--- config.mk ---
export PLATFORM = ihp-sg13g2
export DESIGN_NAME = sram_arbiter
export DESIGN_NICKNAME = d
export VERILOG_FILES = /design/src/rtl/sram_arb_pkg.sv /design/src/rtl/sram_arb_grant.sv /design/src/rtl/sram_arbiter.sv
export SDC_FILE = /design/constraint.sdc
export NUM_CORES = 1
export LEC_CHECK = 0
export BUFFER_PORTS_ARGS = -buffer_cell sg13g2_buf_2
export CORE_ASPECT_RATIO = 1.75
export CORE_MARGIN = 22
export CORE_UTILIZATION = 45
export DETAILED_ROUTE_END_ITERATION = 8
export GPL_ROUTABILITY_DRIVEN = 0
export PLACE_DENSITY = 0.86
export SLEW_MARGIN = 5
export SYNTH_ARGS = -nofsm -noshare
export SYNTH_HDL_FRONTEND = slang
export SYNTH_SLANG_ARGS = --single-unit
export TNS_END_PERCENT = 100
--- constraint.sdc ---
create_clock -name i_clk -period 1.1 [get_ports i_clk]
set_clock_uncertainty 0.1 [all_clocks]
set_input_delay 0.33 -clock i_clk [delete_from_list [all_inputs] [get_ports i_clk]]
set_output_delay 0.33 -clock i_clk [all_outputs]
set_load 0.1 [all_outputs]
--- src/rtl/sram_arb_pkg.sv ---
// sram_arb_pkg: shared widths and read-response tag for sram_arbiter.
// Build option SRAM_ARB_RR_EN selects round-robin arbitration.
package sram_arb_pkg;

    localparam int ADDR_WIDTH_DEF = 4;
    localparam int DATA_WIDTH_DEF = 34;

    typedef logic port_id_t;

    typedef struct packed {
        logic     valid;
        port_id_t id;
    } rsp_tag_t;

endpackage

--- src/rtl/sram_arb_grant.sv ---
// sram_arb_grant: combinational one-hot grant for the two SRAM requesters.
// Lock owner overrides; on contention the port other than `last` wins.
module sram_arb_grant (
    input  logic       valid_0,
    input  logic       valid_1,
    input  logic       locked,
    input  logic       owner,
    input  logic       last,
    output logic [1:0] grant
);

    always_comb begin
        grant = 2'b00;
        if (locked) begin
            if (owner) grant[1] = valid_1;
            else       grant[0] = valid_0;
        end else if (valid_0 && valid_1) begin
            if (last) grant = 2'b01;
            else      grant = 2'b10;
        end else begin
            grant = {valid_1, valid_0};
        end
    end

endmodule

--- src/rtl/sram_arbiter.sv ---
// sram_arbiter: shares one single-port node SRAM between two requesters.
// Define SRAM_ARB_RR_EN for round-robin; default is fixed port-0 priority.
module sram_arbiter
    import sram_arb_pkg::*;
#(
    parameter int ADDR_WIDTH = ADDR_WIDTH_DEF,
    parameter int DATA_WIDTH = DATA_WIDTH_DEF
) (
    input  logic                  i_clk,
    input  logic                  i_rst,
    input  logic                  i_req_valid_0,
    output logic                  o_req_ready_0,
    input  logic                  i_req_write_0,
    input  logic [ADDR_WIDTH-1:0] i_req_addr_0,
    input  logic [DATA_WIDTH-1:0] i_req_data_0,
    input  logic                  i_req_lock_0,
    output logic                  o_rsp_valid_0,
    output logic [DATA_WIDTH-1:0] o_rsp_data_0,
    input  logic                  i_req_valid_1,
    output logic                  o_req_ready_1,
    input  logic                  i_req_write_1,
    input  logic [ADDR_WIDTH-1:0] i_req_addr_1,
    input  logic [DATA_WIDTH-1:0] i_req_data_1,
    input  logic                  i_req_lock_1,
    output logic                  o_rsp_valid_1,
    output logic [DATA_WIDTH-1:0] o_rsp_data_1,
    output logic [ADDR_WIDTH-1:0] o_sram_addr,
    output logic                  o_sram_write,
    output logic [DATA_WIDTH-1:0] o_sram_data,
    input  logic [DATA_WIDTH-1:0] i_sram_data
);

    logic [1:0]            grant;
    logic                  accept;
    port_id_t              sel;
    logic                  sel_write;
    logic                  sel_lock;
    logic [ADDR_WIDTH-1:0] sel_addr;
    logic [DATA_WIDTH-1:0] sel_data;
    logic                  locked;
    port_id_t              owner;
    port_id_t              last;
    rsp_tag_t              tag_1;
    rsp_tag_t              tag_2;
    logic                  hit_0;
    logic                  hit_1;
    logic [DATA_WIDTH-1:0] hold_0;
    logic [DATA_WIDTH-1:0] hold_1;

    sram_arb_grant u_grant (
        .valid_0 (i_req_valid_0),
        .valid_1 (i_req_valid_1),
        .locked  (locked),
        .owner   (owner),
        .last    (last),
        .grant   (grant)
    );

    assign o_req_ready_0 = grant[0] & ~i_rst;
    assign o_req_ready_1 = grant[1] & ~i_rst;
    assign accept        = (grant[0] | grant[1]) & ~i_rst;
    assign sel           = grant[1];

    assign sel_write = sel ? i_req_write_1 : i_req_write_0;
    assign sel_lock  = sel ? i_req_lock_1  : i_req_lock_0;
    assign sel_addr  = sel ? i_req_addr_1  : i_req_addr_0;
    assign sel_data  = sel ? i_req_data_1  : i_req_data_0;

`ifdef SRAM_ARB_RR_EN
    // Transfers made under an active lock leave the pointer alone.
    always_ff @(posedge i_clk) begin
        if (i_rst)                  last <= 1'b1;
        else if (accept && !locked) last <= sel;
    end
`else
    assign last = 1'b1;
`endif

    always_ff @(posedge i_clk) begin
        if (i_rst) begin
            o_sram_write <= 1'b0;
            o_sram_addr  <= '0;
            o_sram_data  <= '0;
            locked       <= 1'b0;
            owner        <= 1'b0;
            tag_1        <= '0;
            tag_2        <= '0;
        end else begin
            o_sram_write <= accept & sel_write;
            if (accept) begin
                o_sram_addr <= sel_addr;
                o_sram_data <= sel_data;
                locked      <= sel_lock;
                owner       <= sel;
            end
            tag_1 <= '{valid: accept & ~sel_write, id: sel};
            tag_2 <= tag_1;
        end
    end

    // tag_2 lines up with the cycle the SRAM drives the read word.
    assign hit_0 = tag_2.valid & (tag_2.id == 1'b0) & ~i_rst;
    assign hit_1 = tag_2.valid & (tag_2.id == 1'b1) & ~i_rst;

    always_ff @(posedge i_clk) begin
        if (i_rst) begin
            hold_0 <= '0;
            hold_1 <= '0;
        end else begin
            if (hit_0) hold_0 <= i_sram_data;
            if (hit_1) hold_1 <= i_sram_data;
        end
    end

    assign o_rsp_valid_0 = hit_0;
    assign o_rsp_valid_1 = hit_1;
    assign o_rsp_data_0  = i_rst ? '0 : (hit_0 ? i_sram_data : hold_0);
    assign o_rsp_data_1  = i_rst ? '0 : (hit_1 ? i_sram_data : hold_1);

endmodule

==> impl_metrics.yaml, run 1 <==
floorplan:
  fp.dieH_um: 234.4
  num_rows: 50
  dieWidth_um: 152.8
  ioPinCount: 229
  start_util_pct: 45.45
synthesis:
  syn_area_per_cell_um2: 17.01
  ys_warn_count: 1
  ys_seq_elements: 113
  synth_top_area_share_pct: 59.40
  synth_common_cells: "nand2_1 (139), dfrbpq_1 (113), a21oi_1 (109)"
  synthFlopType: "dfrbpq_1"
  netlist_instances: 548
  synthTopCellsByArea: "dfrbpq_1 (59%), nand2_1 (11%), a21oi_1 (11%)"
  yosysMostFrequentCell: "nand2_1"
  netlist_area_um2: 9319
  yosysTopAreaCell: "dfrbpq_1"
  synth_seq_area_share_pct: 59.40
  ys_types: 22
placement:
  dp.cells: 971
  place_ws_ns: -0.2980
  place_hpwl_um: 24750
  io_buffers: 228
status:
  firstError: "[ERROR DPL-0038] Utilization greater than 100%, impossible to legalize"
  lastStage: "clock tree synthesis"
  status: "stopped before the end"
clocking:
  cts_max_level: 5
  cts_resized: 232
  cts_hold_buffers: 0
  clock_path_buffers: 3
  cts_num_sinks: 113
  root_buffer: "buf_8"
  cts_setup_buffers: 116
  cts_buffers: 49
## kinds of logic after synthesis
logic type	after synthesis	synth area share (%)
flip-flops	113	59.40
AND/OR/NAND/NOR	194	16.14
multiplexers	1	0.1947
buffers and inverters	49	5.530
AO/OA/AOI/OAI	190	18.65
other	1	0.07788
## metrics by stage
stage                     cell area [um2]  setup TNS (ns)
after floorplan                     11200          -28.26
after global placement              16470          -22.82
after detailed placement            16470          -26.54
==> run 2: changes to the inputs <==
Settings changed: CORE_ASPECT_RATIO 1.75 to not set, CORE_UTILIZATION 45 to 40, PLACE_DENSITY 0.86 to not set, PLACE_DENSITY_LB_ADDON set to 0.15.
Clock period 1.1 ns to 1.43 ns, I/O delays scaled along.
==> run 2 against run 1 <==
The flow now finishes, with violations (fanout limit, setup timing). Synthesized cell count unchanged. Synthesized area unchanged.
==> impl_metrics.yaml, run 2 <==
routing:
  drt_wl_total_um: 31150
  drcViolationCount: 0
  via_per_inst: 5.137
  first_pass_iters: 4
  wl_per_cell_um: 28.92
  num_vias: 5533
  ant_nets: 0
  drt_iter0_markers: 279
floorplan:
  start_util_pct: 40.50
  ioPinCount: 229
  fp.coreArea_um2: 23010
  dieWidth_um: 196.6
  dieArea_um2: 38670
  num_rows: 40
  taps: 0
  fp.dieH_um: 196.6
synthesis:
  synthTopCellsByArea: "dfrbpq_1 (59%), nand2_1 (11%), a21oi_1 (11%)"
  netlist_instances: 548
  netlist_area_um2: 9319
  synth_common_cells: "nand2_1 (139), dfrbpq_1 (113), a21oi_1 (109)"
  yosysMostFrequentCell: "nand2_1"
  synthFlopType: "dfrbpq_1"
  synthMuxAreaShare_pct: 0.1947
  yosysTopAreaCell: "dfrbpq_1"
  synth_comb_area_leader: "compound AO/OA/AOI/OAI gates"
  synth_seq_area_share_pct: 59.40
  yosys.area_share.simple_pct: 16.14
  synth-xor-area-share_pct: 0
  synth_top_area_share_pct: 59.40
  ys_warn_count: 1
  ys_seq_elements: 113
  synth_compound_gate_area_share_pct: 18.65
  syn_area_per_cell_um2: 17.01
  ys_types: 22
final_layout:
  register_area_um2: 5543
  multiInputGateArea_um2: 3930
  mostFrequentLayoutCells: "buf_2 (170), tiehi (113), dfrbpq_1 (109), buf_1 (109), buf_16 (97)"
  final_util_pct: 81.79
  top_regs: "hold_0 x34, hold_1 x34, o_sram_data x34"
  drive_gt1_share_pct: 46.15
  nFillCells: 800
  antennaDiodeCount: 0
  syn_to_final_growth_pct: 101.9
  final_common_cell: "buf_2"
  finalInstanceArea_um2: 18820
  nets: 1182
pwr:
  power.total_mw: 10.62
  p_leak_nw: 523.8
  clock_power_share_pct: 44.5
  seqPwrFrac_pct: 42.4
  ir_drop_uv: 5546
  switchingPower_mw: 2.308
  switching_share_pct: 21.72
  intPower_mw: 8.314
  combPwrFrac_pct: 13.1
  p_per_area_nw_per_um2: 564.5
global_routing:
  grt_first_pass_wirelength_um: 42700
  grt_max_degree: 17
  grt_util_metal4_pct: 0.1267
  antenna_found_initial: 0
  gr-usage-metal2_pct: 26.03
  grt_pass1_vias: 5643
  overflow: 0
  grt_usage_pct: 10.03
  grt_busiest_layer: "Metal2"
  use_metal3_pct: 15.20
critical_path:
  cp-end-kind: "primary output"
  critical_path_class: "reg2out"
  slowest_delay_ns: 0.19
  crit_path_start_kind: "register"
  crit_fanout: 6
  cp_cell_sequence: "nor2b_2 -> buf_8 -> buf_16 -> nand2_2 -> a21oi_2 -> buf_16"
  arrival_ns: 1.24
  slowest_stage: "dfrbpq_2"
  critPathMostFrequentCell: "buf_16"
  critPathRequiredTime_ns: 0.90
flow_run:
  max_cap_violations: 0
worst_hold_path:
  hp-class: "reg2reg"
clocking:
  cts_buffers: 49
  cts_hold_buffers: 0
  root_buffer: "buf_8"
  clk_pin_slew_ns: 0.02
  clock_path_buffers: 3
  insertion_delay_ns: 0.36
  cts_max_level: 5
  cts_tree: "done"
  cts_num_sinks: 113
placement:
  place_area_um2: 15950
  place_hpwl_um: 21950
  place_ws_ns: -0.1453
  io_buffers: 228
timing:
  fmax_mhz: 564.8
  rsz0062_at_grt: "yes"
  drv_fanout: 1
  holdWs_ns: 0.1562
  finalSetupViolCount: 71
  fin_ws_ns: -0.3404
  min_period_ns: 1.770
  hold_violations: 0
  tightest_slew_ns: 0.2289
  maxSlewViolCount: 0
  max_slew_margin_pct: 90.87
  post-route-period-util_pct: 123.8
status:
  status: "complete, but fails checks"
  violations: "fanout limit, setup timing"
## run 2: cell counts after synthesis
No cell type changed its count.
## run 2: area by class of cell
class | count | share of cell area [%]
tie | 113 | 4.358
multi-input combinational | 385 | 20.89
inverter | 2 | 0.1253
clock inverter | 15 | 0.4339
timing repair buffer | 400 | 36.75
sequential | 113 | 29.46
clock buffer | 49 | 7.993
## run 2: worst paths after layout
check                 from                to  cells past startpoint  slack (ns)
setup / recovery  tag_2[1]  o_rsp_data_0[17]                      6       -0.34
hold / removal    tag_1[1]          tag_2[1]                      1        0.16
setup reg to reg    locked   o_sram_data[14]                      8        0.13
hold reg to reg   tag_1[1]          tag_2[1]                      1        0.16
## run 2: critical path, delay by kind of cell, from the launching register on
family / cells / cell delay [ns]
AO/OA/AOI/OAI: 1 / 0.13
buffers and inverters: 3 / 0.32
flip-flops: 1 / 0.19
AND/OR/NAND/NOR: 2 / 0.22
## run 2: power by group through the flow
| stage | sequential, mW | clock [mW] | combinational (mW) |
|---|---|---|---|
| floorplan | 4.85 | 0 | 0.516 |
| global placement | 4.53 | 0 | 1.26 |
| detailed placement | 4.54 | 0 | 1.29 |
| CTS | 4.50 | 4.72 | 1.35 |
| global route | 4.51 | 4.94 | 1.47 |
| finish | 4.50 | 4.72 | 1.40 |
## run 2: per-stage QoR
stage / std cells / setup TNS, ns
floorplan: 660 / -5.592
global placement: 946 / -5.478
detailed placement: 946 / -6.913
CTS: 1053 / -20.21
global route: 1077 / -25.57
finish: 1077 / -19.79
## run 2: routing by layer
metal,up-vias,wire (um)
Metal1,2859,-
Metal2,2559,17810
Metal3,115,12480
Metal4,0,857
Metal5,-,0
## run 2: logic make-up after synthesis
group,after synthesis
other,1
flip-flops,113
AND/OR/NAND/NOR,194
buffers and inverters,49
multiplexers,1
AO/OA/AOI/OAI,190
## run 2: timing repair
| action | CTS | global route |
|---|---|---|
| setup buffers | 44 | 24 |
| hold endpoints to repair | 0 | 0 |
| pin swaps | 95 | 75 |
| setup endpoints to repair | 72 | 72 |
| resized for setup | 106 | 25 |
No activity file was read; power rests on OpenSTA's default activity.
==> run 3: changes to the inputs <==
Settings changed: RECOVER_POWER set to 50.
==> run 3 against run 2 <==
The run still ends with fanout limit, setup timing unresolved. Clock power about the same. Hold slack unchanged. First-iteration DRC count increased by 2.2%. Fmax about the same. Critical path type unchanged. Largest cell class unchanged. Largest power group unchanged.
==> impl_metrics.yaml, run 3 (same netlist as run 2, synthesis figures left out) <==
final_layout:
  antennaDiodeCount: 0
  top_regs: "hold_0 x34, hold_1 x34, o_sram_data x34"
  drive_gt1_share_pct: 45.78
  nets: 1182
  syn_to_final_growth_pct: 101.6
  final_common_cell: "buf_2"
  mostFrequentLayoutCells: "buf_2 (170), tiehi (113), dfrbpq_1 (110), buf_1 (110), buf_16 (97)"
  finalNonFillerCells: 1077
routing:
  drt_iter0_markers: 285
  drcViolationCount: 0
  via_per_inst: 5.142
  metal3WireLength_um: 12450
  num_vias: 5538
  metal2_length_um: 17830
  first_pass_iters: 4
  ant_nets: 0
  drt_wl_total_um: 31190
  wl_per_cell_um: 28.96
  routed-wl-metal4_um: 908
clocking:
  clock_path_buffers: 3
  clk_pin_slew_ns: 0.02
  cts_max_level: 5
  root_buffer: "buf_8"
  insertion_delay_ns: 0.36
  cts_hold_buffers: 0
  cts_tree: "done"
  cts_num_sinks: 113
  cts_buffers: 49
placement:
  io_buffers: 228
  place_hpwl_um: 21950
  dp.cells: 946
  place_ws_ns: -0.1453
timing:
  hold_violations: 0
  rsz0062_at_grt: "yes"
  min_period_ns: 1.772
  fin_ws_ns: -0.3415
  maxSlewViolCount: 0
  post-route-period-util_pct: 123.9
  tightest_slew_ns: 0.3208
  fmax_mhz: 564.5
  drv_fanout: 1
  finalSetupViolCount: 71
  max_slew_margin_pct: 87.21
worst_hold_path:
  whs_path_depth: 1
  hp-class: "reg2reg"
floorplan:
  num_rows: 40
  taps: 0
  start_util_pct: 40.50
  dieArea_um2: 38670
  fp.dieH_um: 196.6
  fp.coreArea_um2: 23010
  dieWidth_um: 196.6
  ioPinCount: 229
global_routing:
  grt_first_pass_wirelength_um: 42700
  antenna_found_initial: 0
  grt_max_degree: 17
  grt_usage_pct: 10.03
  grt_pass1_vias: 5643
  overflow: 0
status:
  violations: "fanout limit, setup timing"
  status: "complete, but fails checks"
pwr:
  ir_drop_uv: 5454
  p_per_area_nw_per_um2: 565.1
  p_leak_nw: 524.1
critical_path:
  critPathRequiredTime_ns: 0.90
  critPathMostFrequentCell: "buf_16"
  r2r_slack_ns: 0.09
  arrival_ns: 1.24
  critical_path_class: "reg2out"
  slowest_delay_ns: 0.19
  r2r_cells: 8
  slowest_stage: "dfrbpq_2"
  crit_path_start_kind: "register"
  cp_cell_sequence: "nor2b_2 -> buf_8 -> buf_16 -> nand2_2 -> a21oi_2 -> buf_16"
  cp-end-kind: "primary output"
  crit_fanout: 6
flow_run:
  max_cap_violations: 0
==> run 3: changes by cell type in the layout (fill, tap and decap cells not counted) <==
cell      before  now
a21oi_1       40   42
a21oi_2       70   68
buf_1        109  110
buf_8         69   68
dfrbpq_1     109  110
dfrbpq_2       4    3
==> run 3: final timing paths <==
kind	from	to
hold / removal	tag_1[1]	tag_2[1]
setup / recovery	tag_2[1]	o_rsp_data_0[17]
setup reg to reg	locked	o_sram_data[14]
hold reg to reg	tag_1[1]	tag_2[1]
==> run 3: power by group <==
part           switching [mW]  internal [mW]
clock                    1.38           3.34
combinational           0.882          0.511
sequential             0.0446           4.46
==> run 3: timing repair <==
action	4_1_cts	5_1_grt
gates cloned	0	0
setup buffers	44	24
pin swaps	95	75
setup endpoints to repair	72	72
gates resized for setup	106	25
==> run 3: cell type report <==
type | instances | area, um2
timing repair buffer | 400 | 6898
inverter | 2 | 23.59
tie | 113 | 820.1
fill | 805 | 4218
clock inverter | 15 | 81.65
clock buffer | 49 | 1504
multi-input combinational | 385 | 3919
sequential | 113 | 5541
==> run 3: worst max-delay path, delay by kind of cell, from the launching register on <==
| kind | cells | cell delay, ns |
|---|---|---|
| buffers and inverters | 3 | 0.32 |
| AO/OA/AOI/OAI | 1 | 0.13 |
| flip-flops | 1 | 0.19 |
| AND/OR/NAND/NOR | 2 | 0.22 |
==> run 3: routing by layer <==
layer / vias to the layer above / track usage, % / part of all wire (%)
Metal3: 118 / 15.20 / 40
Metal1: 2860 / - / -
Metal4: 0 / 0.1267 / 2.9
Metal5: - / 0 / 0
Metal2: 2560 / 26.03 / 57
==> run 3: metrics by stage <==
stage,utilization [%],setup TNS (ns),power [mW],cell area (um2),hold WS [ns]
6_report,81.66,-20.09,10.62,18790,0.1562
5_1_grt,81.66,-25.90,10.91,18790,0.1517
4_1_cts,80.09,-20.21,10.58,18430,0.1562
3_5_place_dp,69.33,-6.913,5.821,15950,0.1497
3_3_place_gp,69.33,-5.478,5.792,15950,0.1536
2_1_floorplan,-,-5.592,5.366,10940,0.1448
==> run 4: changes to the inputs <==
Settings changed: ABC_AREA set to 1.
==> run 4 against run 3 <==
The flow still finishes with violations (fanout limit, setup timing). First-iteration DRC count up 65%. Register-to-register slack lost 0.41 ns. Global-route usage is 0.59 points higher. Synthesized area increased by 7.5%. Largest cell class unchanged. Fmax decreased by 4.3%. Wire length up 16%. Hold slack better by 0.0042 ns.
==> impl_metrics.yaml, run 4 <==
status:
  status: "complete, but fails checks"
  violations: "fanout limit, setup timing"
floorplan:
  taps: 0
  fp.dieH_um: 202.2
  num_rows: 41
  start_util_pct: 40.91
  fp.coreArea_um2: 24470
  dieArea_um2: 40890
  ioPinCount: 229
  dieWidth_um: 202.2
pwr:
  p_leak_nw: 558.0
  ir_drop_uv: 19680
  power.total_mw: 11.08
  p_per_area_nw_per_um2: 552.0
timing:
  holdWs_ns: 0.1604
  tightest_slew_ns: 0.2325
  rsz0062_at_grt: "yes"
  min_period_ns: 1.852
  hold_violations: 0
  post-route-period-util_pct: 129.5
  finalSetupViolCount: 74
  fmax_mhz: 540.1
  maxSlewViolCount: 0
  max_slew_margin_pct: 90.73
  fin_ws_ns: -0.4216
  drv_fanout: 1
clocking:
  root_buffer: "buf_8"
  cts_buffers: 49
  cts_num_sinks: 113
  cts_tree: "done"
  clk_pin_slew_ns: 0.02
  insertion_delay_ns: 0.37
  clock_path_buffers: 3
  cts_hold_buffers: 0
  cts_max_level: 5
final_layout:
  final_util_pct: 82.03
  mostFrequentLayoutCells: "buf_2 (185), buf_1 (156), nand2_1 (120)"
  final_common_cell: "buf_2"
  top_regs: "hold_0 x34, hold_1 x34, o_sram_data x34"
  syn_to_final_growth_pct: 100.5
  nets: 1375
  drive_gt1_share_pct: 35.28
  antennaDiodeCount: 0
synthesis:
  synth_seq_area_share_pct: 55.28
  yosys.area_share.simple_pct: 22.72
  synth-xor-area-share_pct: 0
  synth_comb_area_leader: "simple AND/OR/NAND/NOR gates"
  synthMuxAreaShare_pct: 0
  synthFlopType: "dfrbpq_1"
  synth_common_cells: "nand2_1 (123), dfrbpq_1 (113), nand3_1 (81)"
  syn_area_per_cell_um2: 14.81
  ys_seq_elements: 113
  synthTopCellsByArea: "dfrbpq_1 (55%), nand2_1 (8.9%), nand3_1 (7.3%)"
  netlist_instances: 676
  yosysTopAreaCell: "dfrbpq_1"
  netlist_area_um2: 10010
  synth_top_area_share_pct: 55.28
  ys_warn_count: 1
  ys_types: 17
  yosysMostFrequentCell: "nand2_1"
  synth_compound_gate_area_share_pct: 12.41
critical_path:
  critPathRequiredTime_ns: 0.90
  crit_path_start_kind: "register"
  cp_cell_sequence: "nor2b_2 -> buf_8 -> buf_16 -> buf_16 -> o21ai_1 -> a21oi_2 -> buf_16"
  crit_fanout: 7
  slowest_delay_ns: 0.18
  critPathMostFrequentCell: "buf_16"
  timing.rr.end: "hold_0[9]"
  critical_path_class: "reg2out"
  worstReg2RegStart: "tag_2[1]"
  startpoint: "tag_2[1]"
  arrival_ns: 1.32
  r2r_cells: 17
  worstSetupEndpoint: "o_rsp_data_0[20]"
  cp-end-kind: "primary output"
  slowest_stage: "dfrbpq_1"
  r2r_slack_ns: -0.32
global_routing:
  grt_pass1_vias: 6299
  antenna_found_initial: 0
  grt_usage_pct: 10.62
  grt_max_degree: 17
  grt_first_pass_wirelength_um: 48330
  overflow: 0
routing:
  drt_wl_total_um: 36330
  first_pass_iters: 4
  drcViolationCount: 0
  ant_nets: 0
  wl_per_cell_um: 28.60
  num_vias: 6527
  drt_iter0_markers: 469
  via_per_inst: 5.139
placement:
  io_buffers: 228
  place_ws_ns: -0.2295
  place_hpwl_um: 22650
flow_run:
  max_cap_violations: 0
worst_hold_path:
  hp-class: "reg2reg"
## run 4: logic make-up after synthesis
logic type,Yosys count
buffers and inverters,134
AO/OA/AOI/OAI,137
flip-flops,113
AND/OR/NAND/NOR,291
other,1
## run 4: power by group
part	switching, mW	internal (mW)	total [mW]
sequential	0.0460	4.49	4.54
combinational	1.09	0.679	1.77
clock	1.43	3.34	4.77
## run 4: worst min-delay path by stage
stage / from / endpoint / depth (start not counted)
after floorplan: tag_1[0] / tag_2[0] / 1
after global placement: tag_1[0] / tag_2[0] / 1
after detailed placement: tag_1[0] / tag_2[0] / 1
after CTS: tag_1[0] / tag_2[0] / 1
after global routing: tag_1[0] / tag_2[0] / 1
final: tag_1[0] / tag_2[0] / 1
## run 4: worst max-delay path: cells and delay by family (launching register included)
kind            cells  cell delay, ns
flops               1            0.18
simple gates        1            0.12
buf+inv             4            0.40
compound gates      2            0.26
## run 4: cell type report
type | instances | area [um2]
repair buffers | 472 | 7747
clock inverters | 15 | 81.65
flip-flops and latches | 113 | 5541
clock buffers | 49 | 1504
inverters | 80 | 479.0
fillers | 840 | 4398
tie cells | 113 | 820.1
multi-input cells | 428 | 3903
## run 4: routing by layer
metal / up-vias / routed length (um) / track usage [%]
Metal1: 3309 / - / -
Metal2: 3007 / 19840 / 28.14
Metal4: 3 / 1775 / 0.05359
Metal5: - / 27 / 0
Metal3: 208 / 14680 / 15.71
## run 4: metrics by stage
stage | area, um2 | cells | setup TNS, ns
2_1_floorplan | 11380 | 788 | -8.946
3_3_place_gp | 16960 | 1082 | -11.66
3_5_place_dp | 16970 | 1083 | -13.96
4_1_cts | 19480 | 1229 | -22.85
5_1_grt | 20080 | 1270 | -30.62
6_report | 20080 | 1270 | -24.52
## run 4: repair_timing
item / in CTS / in global routing
endpoints found under the setup margin: 72 / 74
pin swaps: 18 / 22
gates resized for setup: 45 / 36
setup buffers: 85 / 61
